`src/rtl/sr_sequencer.sv`:
```
// Multi-cycle shift/rotate sequencer. An accepted operation takes one
// one-bit step per RUN cycle on a working copy of the operand. Result and
// flags are registered together when the FSM enters DONE.
module sr_sequencer #(
  parameter int COUNT_W = 4
) (
  input  logic       clk,
  input  logic       reset_n,
  input  logic       start,
  input  logic [2:0] control,
  input  logic [7:0] A,
  input  logic [7:0] B,
  input  logic       abort,
  output logic       ready,
  output logic       busy,
  output logic       done,
  output logic [7:0] res,
  output logic [3:0] flags
);

  typedef enum logic [1:0] {
    IDLE = 2'd0,
    RUN  = 2'd1,
    DONE = 2'd2
  } state_t;

  state_t               state_q, state_d;
  logic [COUNT_W-1:0]   count_q;
  logic [7:0]           work_q;
  logic [2:0]           ctrl_q;
  logic                 a7_q;
  logic                 cf_q;
  logic [7:0]           res_q;
  logic [3:0]           flags_q;

  logic [3:0]           n_eff;
  logic                 accept;
  logic                 run_step;
  logic                 finish;
  logic [7:0]           step_w;
  logic                 step_cf;

  // Effective step count: shifts saturate at 9 (nothing changes past that),
  // rotates only need the amount modulo 8.
  always_comb begin
    // NOTE: every always_comb output gets a default first so no path
    // leaves it unassigned, which would otherwise infer a latch.
    n_eff = 4'd0;
    if (control[2]) begin
      n_eff = {1'b0, B[2:0]};
    end else if (B > 8'd9) begin
      n_eff = 4'd9;
    end else begin
      n_eff = B[3:0];
    end
  end

  // Next-state logic plus the datapath strobes derived from it.
  always_comb begin
    state_d  = state_q;
    accept   = 1'b0;
    run_step = 1'b0;
    finish   = 1'b0;
    case (state_q)
      IDLE: begin
        // start wins over a simultaneous abort here; abort is not looked at.
        if (start) begin
          accept  = 1'b1;
          state_d = (n_eff == 4'd0) ? DONE : RUN;
        end
      end
      RUN: begin
        if (abort) begin
          state_d = IDLE;
        end else begin
          run_step = 1'b1;
          if (count_q == COUNT_W'(1)) begin
            finish  = 1'b1;
            state_d = DONE;
          end
        end
      end
      DONE:    state_d = IDLE;
      default: state_d = IDLE;
    endcase
  end

  // One-bit step on the working register for the latched operation.
  always_comb begin
    step_w  = work_q;
    step_cf = cf_q;
    casez (ctrl_q)
      3'b000: begin step_w = {a7_q, work_q[7:1]};    step_cf = work_q[0]; end
      3'b001: begin step_w = {1'b0, work_q[7:1]};    step_cf = work_q[0]; end
      3'b01?: begin step_w = {work_q[6:0], 1'b0};    step_cf = work_q[7]; end
      3'b1?0: step_w = {work_q[6:0], work_q[7]};
      3'b1?1: step_w = {work_q[0], work_q[7:1]};
      default: step_w = work_q;
    endcase
  end

  // State register with synchronous active-low reset.
  always_ff @(posedge clk) begin
    // NOTE: sequential state uses non-blocking assignments so every register
    // samples pre-edge values regardless of statement order.
    if (!reset_n) state_q <= IDLE;
    else          state_q <= state_d;
  end

  // Operand capture, per-cycle stepping and result/flag loading on entry to DONE.
  always_ff @(posedge clk) begin
    if (!reset_n) begin
      count_q <= '0;
      work_q  <= 8'h00;
      ctrl_q  <= 3'b000;
      a7_q    <= 1'b0;
      cf_q    <= 1'b0;
      res_q   <= 8'h00;
      flags_q <= 4'b0000;
    end else if (accept) begin
      work_q  <= A;
      ctrl_q  <= control;
      a7_q    <= A[7];
      cf_q    <= 1'b0;
      count_q <= COUNT_W'(n_eff);
      if (n_eff == 4'd0) begin
        // Zero-step result: cf=0 and of=A[7]^A[7]=0 for shifts, 0 for rotates.
        res_q   <= A;
        flags_q <= {1'b0, (A == 8'h00), A[7], 1'b0};
      end
    end else if (run_step) begin
      work_q  <= step_w;
      cf_q    <= step_cf;
      count_q <= count_q - COUNT_W'(1);
      if (finish) begin
        res_q   <= step_w;
        flags_q <= {ctrl_q[2] ? 1'b0 : step_cf,
                    (step_w == 8'h00),
                    step_w[7],
                    ctrl_q[2] ? 1'b0 : (step_w[7] ^ a7_q)};
      end
    end
  end

  assign ready = (state_q == IDLE);
  assign busy  = (state_q == RUN);
  assign done  = (state_q == DONE);
  assign res   = res_q;
  assign flags = flags_q;

endmodule

```
`config.mk`:
```
export PLATFORM = asap7
export DESIGN_NAME = sr_sequencer
export DESIGN_NICKNAME = d
export VERILOG_FILES = /design/src/rtl/sr_sequencer.sv
export SDC_FILE = /design/constraint.sdc
export NUM_CORES = 1
export LEC_CHECK = 0
export ABC_AREA = 1
export BUFFER_PORTS_ARGS = -buffer_cell BUFx2_ASAP7_75t_R
export CAP_MARGIN = 20
export CORE_MARGIN = 1.2
export CORE_UTILIZATION = 52
export CORNER = TC
export CTS_BUF_LIST = BUFx4_ASAP7_75t_R
export CTS_CLUSTER_SIZE = 40
export DETAILED_ROUTE_END_ITERATION = 7
export PLACE_DENSITY = 0.84
export SETUP_SLACK_MARGIN = 15.0
export SLEW_MARGIN = 20
export SYNTH_ARGS = -nofsm -noshare
export SYNTH_HDL_FRONTEND = slang
export SYNTH_SLANG_ARGS = --single-unit
```
`constraint.sdc`:
```
# times in ps, capacitances in fF
create_clock -name clk -period 235 [get_ports clk]
set_clock_uncertainty 5 [all_clocks]
set_input_delay 47 -clock clk [delete_from_list [all_inputs] [get_ports clk]]
set_output_delay 47 -clock clk [all_outputs]
set_load 2 [all_outputs]
```
# After elaboration in Yosys (flattened, before gate mapping)
# Index checks and enable logic that the tools add are counted.
[totals]
register_bits = 31
in_bits = 23
[classes]
n_lt_le_gt_ge = 1
eq_ne = 10
add_sub_neg = 1
n_reduce_logical = 11
mux = 30
bitwise = 2
[op_table]
columns = ["cell", "n"]
rows = [
  ["8-bit 2-to-1 mux", 6],
  ["8-bit case mux with 5 select lines", 1],
  ["4-bit 2-to-1 mux", 8],
  ["8-bit zero test", 2],
  ["1-bit 2-to-1 mux", 9],
  ["8-bit by 4-bit greater-than comparator with 1-bit output, second input constant", 1],
  ["2-bit 2-to-1 mux", 4],
  ["2-bit equality test, second input constant", 3],
  ["2-bit by 1-bit equality test with 1-bit output, second input constant", 2],
  ["4-bit by 1-bit equality test with 1-bit output, second input constant", 1],
  ["4-bit zero test", 1],
  ["2-bit case mux with 2 select lines", 1],
  ["2-bit nonzero test", 2],
  ["2-bit OR reduction", 2],
  ["4-bit by 1-bit subtractor with 4-bit output, second input constant", 1],
  ["3-bit by 1-bit equality test with 1-bit output, second input constant", 1],
  ["3-bit zero test", 1],
  ["3-bit by 2-bit != test with 1-bit output, second input constant", 1],
  ["3-bit AND reduction", 1],
  ["2-bit zero test", 1],
  ["2-bit by 1-bit != test with 1-bit output, second input constant", 1],
  ["2-bit != test, second input constant", 1],
  ["1-bit case mux with 2 select lines", 1],
  ["2-bit AND reduction", 1],
  ["2 further kinds", 2],
]

# Depth between registers and ports, before layout
# Gate-level depths: netlist of the first run.
[logic_depth]
depth_word = 7
ltp_mapped = 8
ltp_nobuf = 8

# Least setup slack after synthesis of the first run
# OpenSTA, ideal clock, no wires.
[synth_timing]
path_kind = "register to register"
from = "register ctrl_q[2]"
to = "register work_q[7]"
slack_ps = -13.4
t_required_ps = 209.1
n_path_buf = 0
arrival_time_ps = 222.4
period_less_slack_ps = 248.4
path_stages_with_launch = 8
setup_time_ps = 20.9
path_cell_list = "DFFHQNx1 NOR2x2 NOR2x2 NAND2x1 AOI21x1 INVx1 OA21x2 AOI21x1"
[synth_between]
elab_chain_len = 4
word_cells_on_any_way = 8
classes_between = "eq/ne: 4; mux: 3; reduce/logical: 1"
[synth_rtl]
columns = ["item", "line_no", "rtl"]
rows = [
  ["from (decl)", "30", "logic [2:0] ctrl_q;"],
  ["from (signal assigned)", "122", "ctrl_q <= control;"],
  ["3-bit by 1-bit equality test with 1-bit output, or another cell as far along", "92", "casez (ctrl_q)"],
  ["8-bit case mux with 5 select lines *", "92", ""],
  ["8-bit 2-to-1 mux *", "131", "end else if (run_step) begin"],
  ["8-bit 2-to-1 mux *", "120", "end else if (accept) begin"],
  ["to (signal assigned)", "132", "work_q <= step_w;"],
  ["to (decl)", "29", "logic [7:0] work_q;"],
]
# Mark *: on every way between the ends. The rest lies on a longest branch, timed or not. The select of a mux whose other input is x is not followed.
# A chain may end at the register's enable or synchronous reset.

# Final worst setup path of the first run
[layout_timing]
from = "register state_q[0]"
to = "output busy"
[layout_between]
elab_chain_len = 1
[layout_rtl]
columns = ["item", "line_no", "rtl"]
rows = [
  ["from (decl)", "27", "state_t state_q, state_d;"],
  ["from (signal assigned)", "107", "else state_q <= state_d;"],
  ["2-bit by 1-bit equality test with 1-bit output", "146", "assign busy = (state_q == RUN);"],
  ["to (decl)", "15", "output logic busy,"],
]
# Every way passes these cells.

==> results of run 1 <==
==> repair_timing <==
action,in CTS,in global routing
setup buffers,10,4
cloned,0,1
endpoints found under the setup margin,24,27
gates resized for setup,19,14
pin swaps,17,10
==> power groups by stage <==
| stage | clock [mW] | sequential [mW] | combinational (mW) |
|---|---|---|---|
| 6_report | 0.0966 | 0.173 | 0.174 |
| 5_1_grt | 0.102 | 0.173 | 0.181 |
| 4_1_cts | 0.0970 | 0.172 | 0.165 |
| 3_5_place_dp | 0 | 0.177 | 0.148 |
| 3_3_place_gp | 0 | 0.177 | 0.147 |
| 2_1_floorplan | 0 | 0.178 | 0.111 |
==> worst max-delay path: cells and delay by family, from the launching register on <==
| kind | cells | cell delay, ps |
|---|---|---|
| flip-flops | 1 | 65 |
| buffers and inverters | 3 | 51 |
| AND/OR/NAND/NOR | 1 | 17 |
==> flip-flops by register name, summed over array words and instances, names as in the netlist <==
| signal | count |
|---|---|
| res | 7 |
| count_q | 4 |
| state_q | 2 |
| work_q | 8 |
| ctrl_q | 3 |
| a7_q | 1 |
| flags | 4 |
==> final cells by class <==
type                    instances  area share (%)
well taps                      50            4.01
multi-input cells             150            44.9
clock inverters                 1           0.160
repair buffers                 82            22.0
inverters                      30            3.97
flip-flops and latches         29            23.3
clock buffers                   6            1.68
==> path summary, 6_finish.rpt <==
kind                                  end  depth (start not counted)
worst max-delay path                 busy                          4
worst min-delay path            ctrl_q[2]                          2
worst max register to register     res[6]                          7
worst min register to register     res[3]                          1
==> routing by layer <==
metal	vias to the layer above	track usage, %
M1	869	-
M2	1120	17.1
M3	117	15.9
M4	23	2.88
M5	0	3.37
M6	0	0
M7	-	0
==> cells by family (layout without fill, tap and decap cells) <==
logic type                count (synthesis)  in the layout  share of synthesized area, %
DFF                                      29             29                          31.8
AOI/OAI and AO/OA                        72             72                          30.5
buffers and inverters                    38            119                          8.23
xor gates and xnor gates                  2              2                          1.21
and+or+nand+nor                          76             76                          28.2
==> Yosys cell counts, types with 3 or more instances <==
master and count:
NOR2x2 3, DFFHQNx1 29, AND3x1 3, AOI211x1 5, AO21x1 18, BUFx3 3
AOI21x1 21, NOR2x1 20, NAND2x1 28, OA21x2 12, INVx1 28, OAI21x1 12
AND2x2 8, BUFx6f 3
==> stage by stage <==
| step | std cells | hold slack (ps) |
|---|---|---|
| 6_report | 348 | 9.85 |
| 5_1_grt | 348 | 6.81 |
| 4_1_cts | 343 | 8.47 |
| 3_5_place_dp | 326 | 48.9 |
| 3_3_place_gp | 326 | 48.0 |
| 2_1_floorplan | 217 | 46.4 |
==> results.cfg, run 1 <==
[critical_path]
r2r_start = ctrl_q[2]
cp-end-kind = output pin
arrival_ps = 188
worstPathCellList = INVx2 > BUFx6f > AND2x4 > BUFx6f
cp_slowest_cell = DFFHQNx1
worst-r2r-setup-slack_ps = -5
crit_path_frequent_cell = BUFx6f
critical_path.max_stage_delay_ps = 65
cp_max_fo = 3
crit_path_start_kind = register
critPathRequiredTime_ps = 183
critPathLaunch = state_q[0]
worstSetupPathType = register to output pin

[floorplan]
die_width_um = 9.55
fp.dieArea_sq_um = 91.1
start_util_pct = 55.6
io_pins = 38
fp.dieH_um = 9.55
core_area_sq_um = 47.7
rows = 25

[pwr]
power_frac_comb_pct = 39.2
p_total_uw = 443
clkPwrFrac_pct = 21.8
swShare_pct = 33.1
ir_drop_mv = 2.97
seqPwrFrac_pct = 39.0
powerDensity_nw_per_um2 = 12200
power.switching_uw = 146
internal-power_uw = 296
p_leak_nw = 34.2

[sta]
period_needed_ps = 240
finalHoldViolations = 0
post-route-period-util_pct = 102
finalMaxSlewViolations = 0
finalSetupViolCount = 7
slew_headroom_pct = 67.6
tightest_slew_ps = 104
rsz0062_at_grt = yes
max_freq_mhz = 4160
setup_tns_ps = -23.3
final.setup.worst_slack_ps = -5.40

[place]
gp_congestion = 0.499
dp_hpwl_um = 416
place_worst_setup_slack_ps = -6.70
port_buffers = 37
place_area_sq_um = 33.0

[synthesis]
ys_warn_count = 1
synth-seq-cells = 29
synthCells = 217
ys_types = 29
yosysTopAreaCell = DFFHQNx1
async_flop_share_pct = 0
syn_avg_cell_area_sq_um = 0.122
synth_top_area_share_pct = 31.8
seq_area_frac_synth_pct = 31.8
synth_area_leaders = DFFHQNx1 (32%), AOI21x1 (9.2%), NAND2x1 (9.2%)
syn_nets = 240
synth_area_sq_um = 26.6
synth-main-ff-cell = DFFHQNx1

[final_layout]
mostFrequentLayoutCell = BUFx2
diodes = 0
multi_input_area_sq_um = 16.3
final_nets = 321
utilization_pct = 76.2
final_cell_mix = BUFx2 (34), DFFHQNx1 (28), NAND2x1 (26), BUFx3 (26), INVx1 (25)
syn_to_final_growth_pct = 37.0
fillCellCount = 233
final-seq-area_sq_um = 8.47
layout-drive-gt1-share_pct = 45.3
final_area_sq_um = 36.4

[global_route]
grt_max_degree = 16
grt_pass1_wl_um = 922
grt-ovfl-total = 0
grt_use_total_pct = 8.06
grt_pass1_vias = 2051

[min_path]
hold_class = input pin to register
hold_start = control[2]

[clock_tree]
postCtsHoldBufs = 0
cts_num_sinks = 29
cts_tree = done
root_buffer = BUFx4
clockBufferDepth = 2
cts_buffers = 5
path_clk_slew_ps = 20
clkLatencyLatePin_ps = 54
htreeDepth = 2

[route]
drt_iter0_drc = 20
wire_per_inst_um = 1.68
firstDrtPassIters = 2
drc = 0
viasPerCell = 6.12
wl_um = 585
routed.top_layer = M5
wl_m3_um = 284
ant_nets = 0
m2Wirelength_um = 217
route.m4.wl_um = 58
num_vias = 2129

[outcome]
outcome = complete, but fails checks
violations = negative setup slack

[flow_run]
cap_violations = 0
Note: power is estimated with default switching activity, not from simulation.
==> run 2, diff against run 1 <==
--- a/config.mk
+++ b/config.mk
@@ -8,13 +8,13 @@
 export ABC_AREA = 1
 export BUFFER_PORTS_ARGS = -buffer_cell BUFx2_ASAP7_75t_R
 export CAP_MARGIN = 20
-export CORE_MARGIN = 1.2
-export CORE_UTILIZATION = 52
+export CORE_ASPECT_RATIO = 0.5
+export CORE_UTILIZATION = 40
 export CORNER = TC
 export CTS_BUF_LIST = BUFx4_ASAP7_75t_R
 export CTS_CLUSTER_SIZE = 40
 export DETAILED_ROUTE_END_ITERATION = 7
-export PLACE_DENSITY = 0.84
+export PLACE_DENSITY = 0.69
 export SETUP_SLACK_MARGIN = 15.0
 export SLEW_MARGIN = 20
 export SYNTH_ARGS = -nofsm -noshare
==> results.cfg, run 2 (synthesis results as in run 1) <==
[outcome]
outcome = complete, but fails checks
violations = negative setup slack

[place]
port_buffers = 37
place_worst_setup_slack_ps = -6.52
dp_hpwl_um = 433
dp.cells = 321
gp_congestion = 0.566

[final_layout]
mostFrequentLayoutCell = BUFx2
regMostFlops = work_q
utilization_pct = 55.8
final_nets = 318
final_cells = 338
syn_to_final_growth_pct = 36.3
diodes = 0
layout-drive-gt1-share_pct = 46.6
largest_register_ffs = 8
final_cell_mix = BUFx2 (34), BUFx3 (31), DFFHQNx1 (28), INVx1 (26), NAND2x1 (24)

[min_path]
hold_class = input pin to register

[floorplan]
io_pins = 38
core_area_sq_um = 64.9
fp.dieArea_sq_um = 105
start_util_pct = 40.9
die_width_um = 13.5
rows = 21
fp.dieH_um = 7.76

[route]
viasPerCell = 6.12
ant_nets = 0
drt_iter0_drc = 21
wl_um = 547
firstDrtPassIters = 3
wl_m3_um = 270
wire_per_inst_um = 1.62
num_vias = 2067
drc = 0
m2Wirelength_um = 209
route.m4.wl_um = 41

[sta]
tightest_slew_ps = 124
holdWs_ps = 10.6
rsz0062_at_grt = yes
finalMaxSlewViolations = 0
finalSetupViolCount = 8
slew_headroom_pct = 61.2
period_needed_ps = 237
finalHoldViolations = 0
post-route-period-util_pct = 101
final.setup.worst_slack_ps = -1.73
max_freq_mhz = 4220
setup_tns_ps = -6.87

[clock_tree]
path_clk_slew_ps = 19
htreeDepth = 2
clockBufferDepth = 2
cts_buffers = 5
root_buffer = BUFx4
cts_tree = done
clkLatencyLatePin_ps = 54
cts_num_sinks = 29

[critical_path]
arrival_ps = 185
path_buf_inv = 2
cp-end-kind = output pin
cp_slowest_cell = DFFHQNx1
critical_path.max_stage_delay_ps = 64
critPathTopFamily = flip-flops
critPathRequiredTime_ps = 183
worstSetupPathType = register to output pin
worstPathCellList = BUFx3 > AND2x4 > BUFx6f
crit_path_start_kind = register
cp_max_fo = 3

[pwr]
ir_drop_mv = 4.15
p_leak_nw = 34.3
powerDensity_nw_per_um2 = 12400

[global_route]
m4_usage_pct = 2.07
grt_pass1_wl_um = 926
grt_use_total_pct = 7.09
grt-ovfl-total = 0
grt_busiest_layer = M2
use_m2_pct = 15.5
grt_pass1_vias = 2085
use_m3_pct = 14.1
grt_max_degree = 14

[flow_run]
cap_violations = 0
-- run 2: what timing repair did --
| action | CTS | global route |
|---|---|---|
| pin swaps | 17 | 11 |
| gates resized for setup | 24 | 8 |
| gates cloned | 1 | 0 |
| endpoints found under the setup margin | 25 | 27 |
| setup buffers | 7 | 1 |
| hold buffers | 0 | 0 |
-- run 2: path summary, 6_finish.rpt --
check | start | endpoint | slack, ps | cells after the start
worst min register to register | res[3] | res[3] | 48 | 1
worst min-delay path | control[0] | ctrl_q[0] | 11 | 2
worst max-delay path | state_q[1] | ready | -2 | 3
worst max register to register | state_q[0] | res[2] | -2 | 7
-- run 2: cell type report --
class,count,area [sq um]
fillers,319,28.7
multi-input cells,150,16.7
flip-flops and latches,29,8.47
repair buffers,79,7.58
inverters,30,1.43
well taps,42,1.22
clock buffers,7,0.714
clock inverters,1,0.0583
-- run 2: layer usage --
layer | vias up | part of all wire, %
M4 | 28 | 7.5
M3 | 100 | 49
M2 | 1075 | 38
M5 | 0 | 4.8
M7 | - | 0
M6 | 0 | 0
M1 | 864 | -
-- run 2: power by group --
part / internal [mW] / switching (mW) / leakage (nW)
clock: 0.0543 / 0.0518 / 0.887
sequential: 0.162 / 0.00962 / 6.54
combinational: 0.0851 / 0.0864 / 26.9
-- run 2: stage by stage --
step	cell area (sq um)	power, mW
6_report	36.2	0.450
2_1_floorplan	26.8	0.290
3_3_place_gp	33.0	0.328
4_1_cts	35.5	0.444
3_5_place_dp	33.0	0.329
5_1_grt	36.2	0.463
-- run 2: worst reg2reg max path: cells and delay by family, from the launching register on --
family / cells / stage delay [ps]
DFF: 1 / 60
buffers and inverters: 3 / 70
AOI/OAI and AO/OA: 2 / 36
and+or+nand+nor: 2 / 53
==> run 3, diff against run 2 <==
--- a/config.mk
+++ b/config.mk
@@ -9,12 +9,12 @@
 export BUFFER_PORTS_ARGS = -buffer_cell BUFx2_ASAP7_75t_R
 export CAP_MARGIN = 20
 export CORE_ASPECT_RATIO = 0.5
-export CORE_UTILIZATION = 40
+export CORE_UTILIZATION = 52
 export CORNER = TC
-export CTS_BUF_LIST = BUFx4_ASAP7_75t_R
+export CTS_BUF_LIST = BUFx8_ASAP7_75t_R
 export CTS_CLUSTER_SIZE = 40
 export DETAILED_ROUTE_END_ITERATION = 7
-export PLACE_DENSITY = 0.69
+export PLACE_DENSITY = 0.84
 export SETUP_SLACK_MARGIN = 15.0
 export SLEW_MARGIN = 20
 export SYNTH_ARGS = -nofsm -noshare
==> results.cfg, run 3 (synthesis results as in run 1) <==
[outcome]
outcome = complete, but fails checks
violations = negative setup slack

[global_route]
grt_max_degree = 16
grt_pass1_vias = 2065
grt_pass1_wl_um = 930
grt-ovfl-total = 0
grt_use_total_pct = 8.49

[final_layout]
final_cell_mix = BUFx2 (34), DFFHQNx1 (28), BUFx3 (27), INVx1 (26), NAND2x1 (26)
final_nets = 315
mostFrequentLayoutCell = BUFx2
diodes = 0
largest_register_ffs = 8
final_cells = 329
utilization_pct = 72.9
regMostFlops = work_q
syn_to_final_growth_pct = 34.0
final_area_sq_um = 35.6
layout-drive-gt1-share_pct = 44.7

[clock_tree]
path_clk_slew_ps = 14
cts_buffers = 5
cts_num_sinks = 29
postCtsHoldBufs = 0
clockBufferDepth = 2
cts_tree = done
clkLatencyLatePin_ps = 47
root_buffer = BUFx8
htreeDepth = 2

[critical_path]
worstSetupPathType = register to register
crit_path_start_kind = register
cp_max_fo = 8
cp-end-kind = register
arrival_ps = 271
critPathRequiredTime_ps = 266

[floorplan]
fp.dieArea_sq_um = 85.4
rows = 18
start_util_pct = 54.4
fp.dieH_um = 7.05
die_width_um = 12.1
io_pins = 38
core_area_sq_um = 48.8

[route]
num_vias = 2095
ant_nets = 0
wire_per_inst_um = 1.69
firstDrtPassIters = 4
viasPerCell = 6.37
wl_um = 557
drc = 0
drt_iter0_drc = 21

[sta]
post-route-period-util_pct = 102
holdWs_ps = 19.1
finalSetupViolCount = 9
slew_headroom_pct = 68.6
rsz0062_at_grt = yes
finalMaxSlewViolations = 0
period_needed_ps = 240
setup_tns_ps = -22.4
finalHoldViolations = 0
max_freq_mhz = 4160
final.setup.worst_slack_ps = -5.18
tightest_slew_ps = 101

[place]
place_area_sq_um = 32.7
port_buffers = 37
dp.cells = 315
dp_hpwl_um = 436
place_worst_setup_slack_ps = -12.0
gp_congestion = 0.584

[flow_run]
cap_violations = 0

[pwr]
p_leak_nw = 33.4
p_total_uw = 479
powerDensity_nw_per_um2 = 13500
ir_drop_mv = 5.61

[min_path]
hold_class = input pin to register
## run 3: cell types whose count changed in the layout (fill, tap and decap cells not counted), moves of 2 or more
cell / previous run / this run
BUFx4: 7 / 0
BUFx8: 0 / 5
BUFx3: 31 / 27
NOR2x1: 13 / 16
NOR2x2: 10 / 7
BUFx12f: 3 / 1
BUFx6f: 11 / 13
INVx3: 1 / 3
NAND2x1: 24 / 26
NAND2x2: 5 / 3
## run 3: report_power, final
group	internal (mW)	switching, mW	leakage, nW
Sequential	0.164	0.0106	6.54
Combinational	0.0823	0.0847	25.5
Clock	0.0767	0.0612	1.40
## run 3: routing by layer
metal  share of wire (%)  up-vias  wire, um  track usage, %
M7                     0        -         0               0
M6                     0        0         0               0
M5                   4.1        0        23            3.39
M4                   9.7       31        54            2.76
M3                    49      131       275            17.4
M2                    37     1075       204            17.9
M1                     -      858         -               -
## run 3: critical path: stages (launching register included)
cell	delay (ps)
DFFHQNx2	74
AND2x4	31
NOR2x2	25
AOI21x1	16
NAND2x1	20
NAND2x1	17
AOI21x1	13
OA21x2	25
## run 3: final cells by class
type | instances | area (sq um)
clock buffer | 5 | 0.875
clock inverter | 3 | 0.204
fill | 221 | 13.2
inverter | 30 | 1.43
multi-input combinational | 150 | 16.5
sequential | 29 | 8.47
tap | 36 | 1.05
timing repair buffer | 76 | 7.12
## run 3: repair_timing
item	CTS	global route
gates resized for setup	21	9
pin swaps	16	10
setup buffers	4	2
endpoints found under the setup margin	24	25
## run 3: worst paths after layout
kind	from	end	slack, ps	cells after the start
min	control[2]	ctrl_q[2]	19	2
max	ctrl_q[2]	res[6]	-5	7
min reg2reg	res[3]	res[3]	48	1
max reg2reg	ctrl_q[2]	res[6]	-5	7
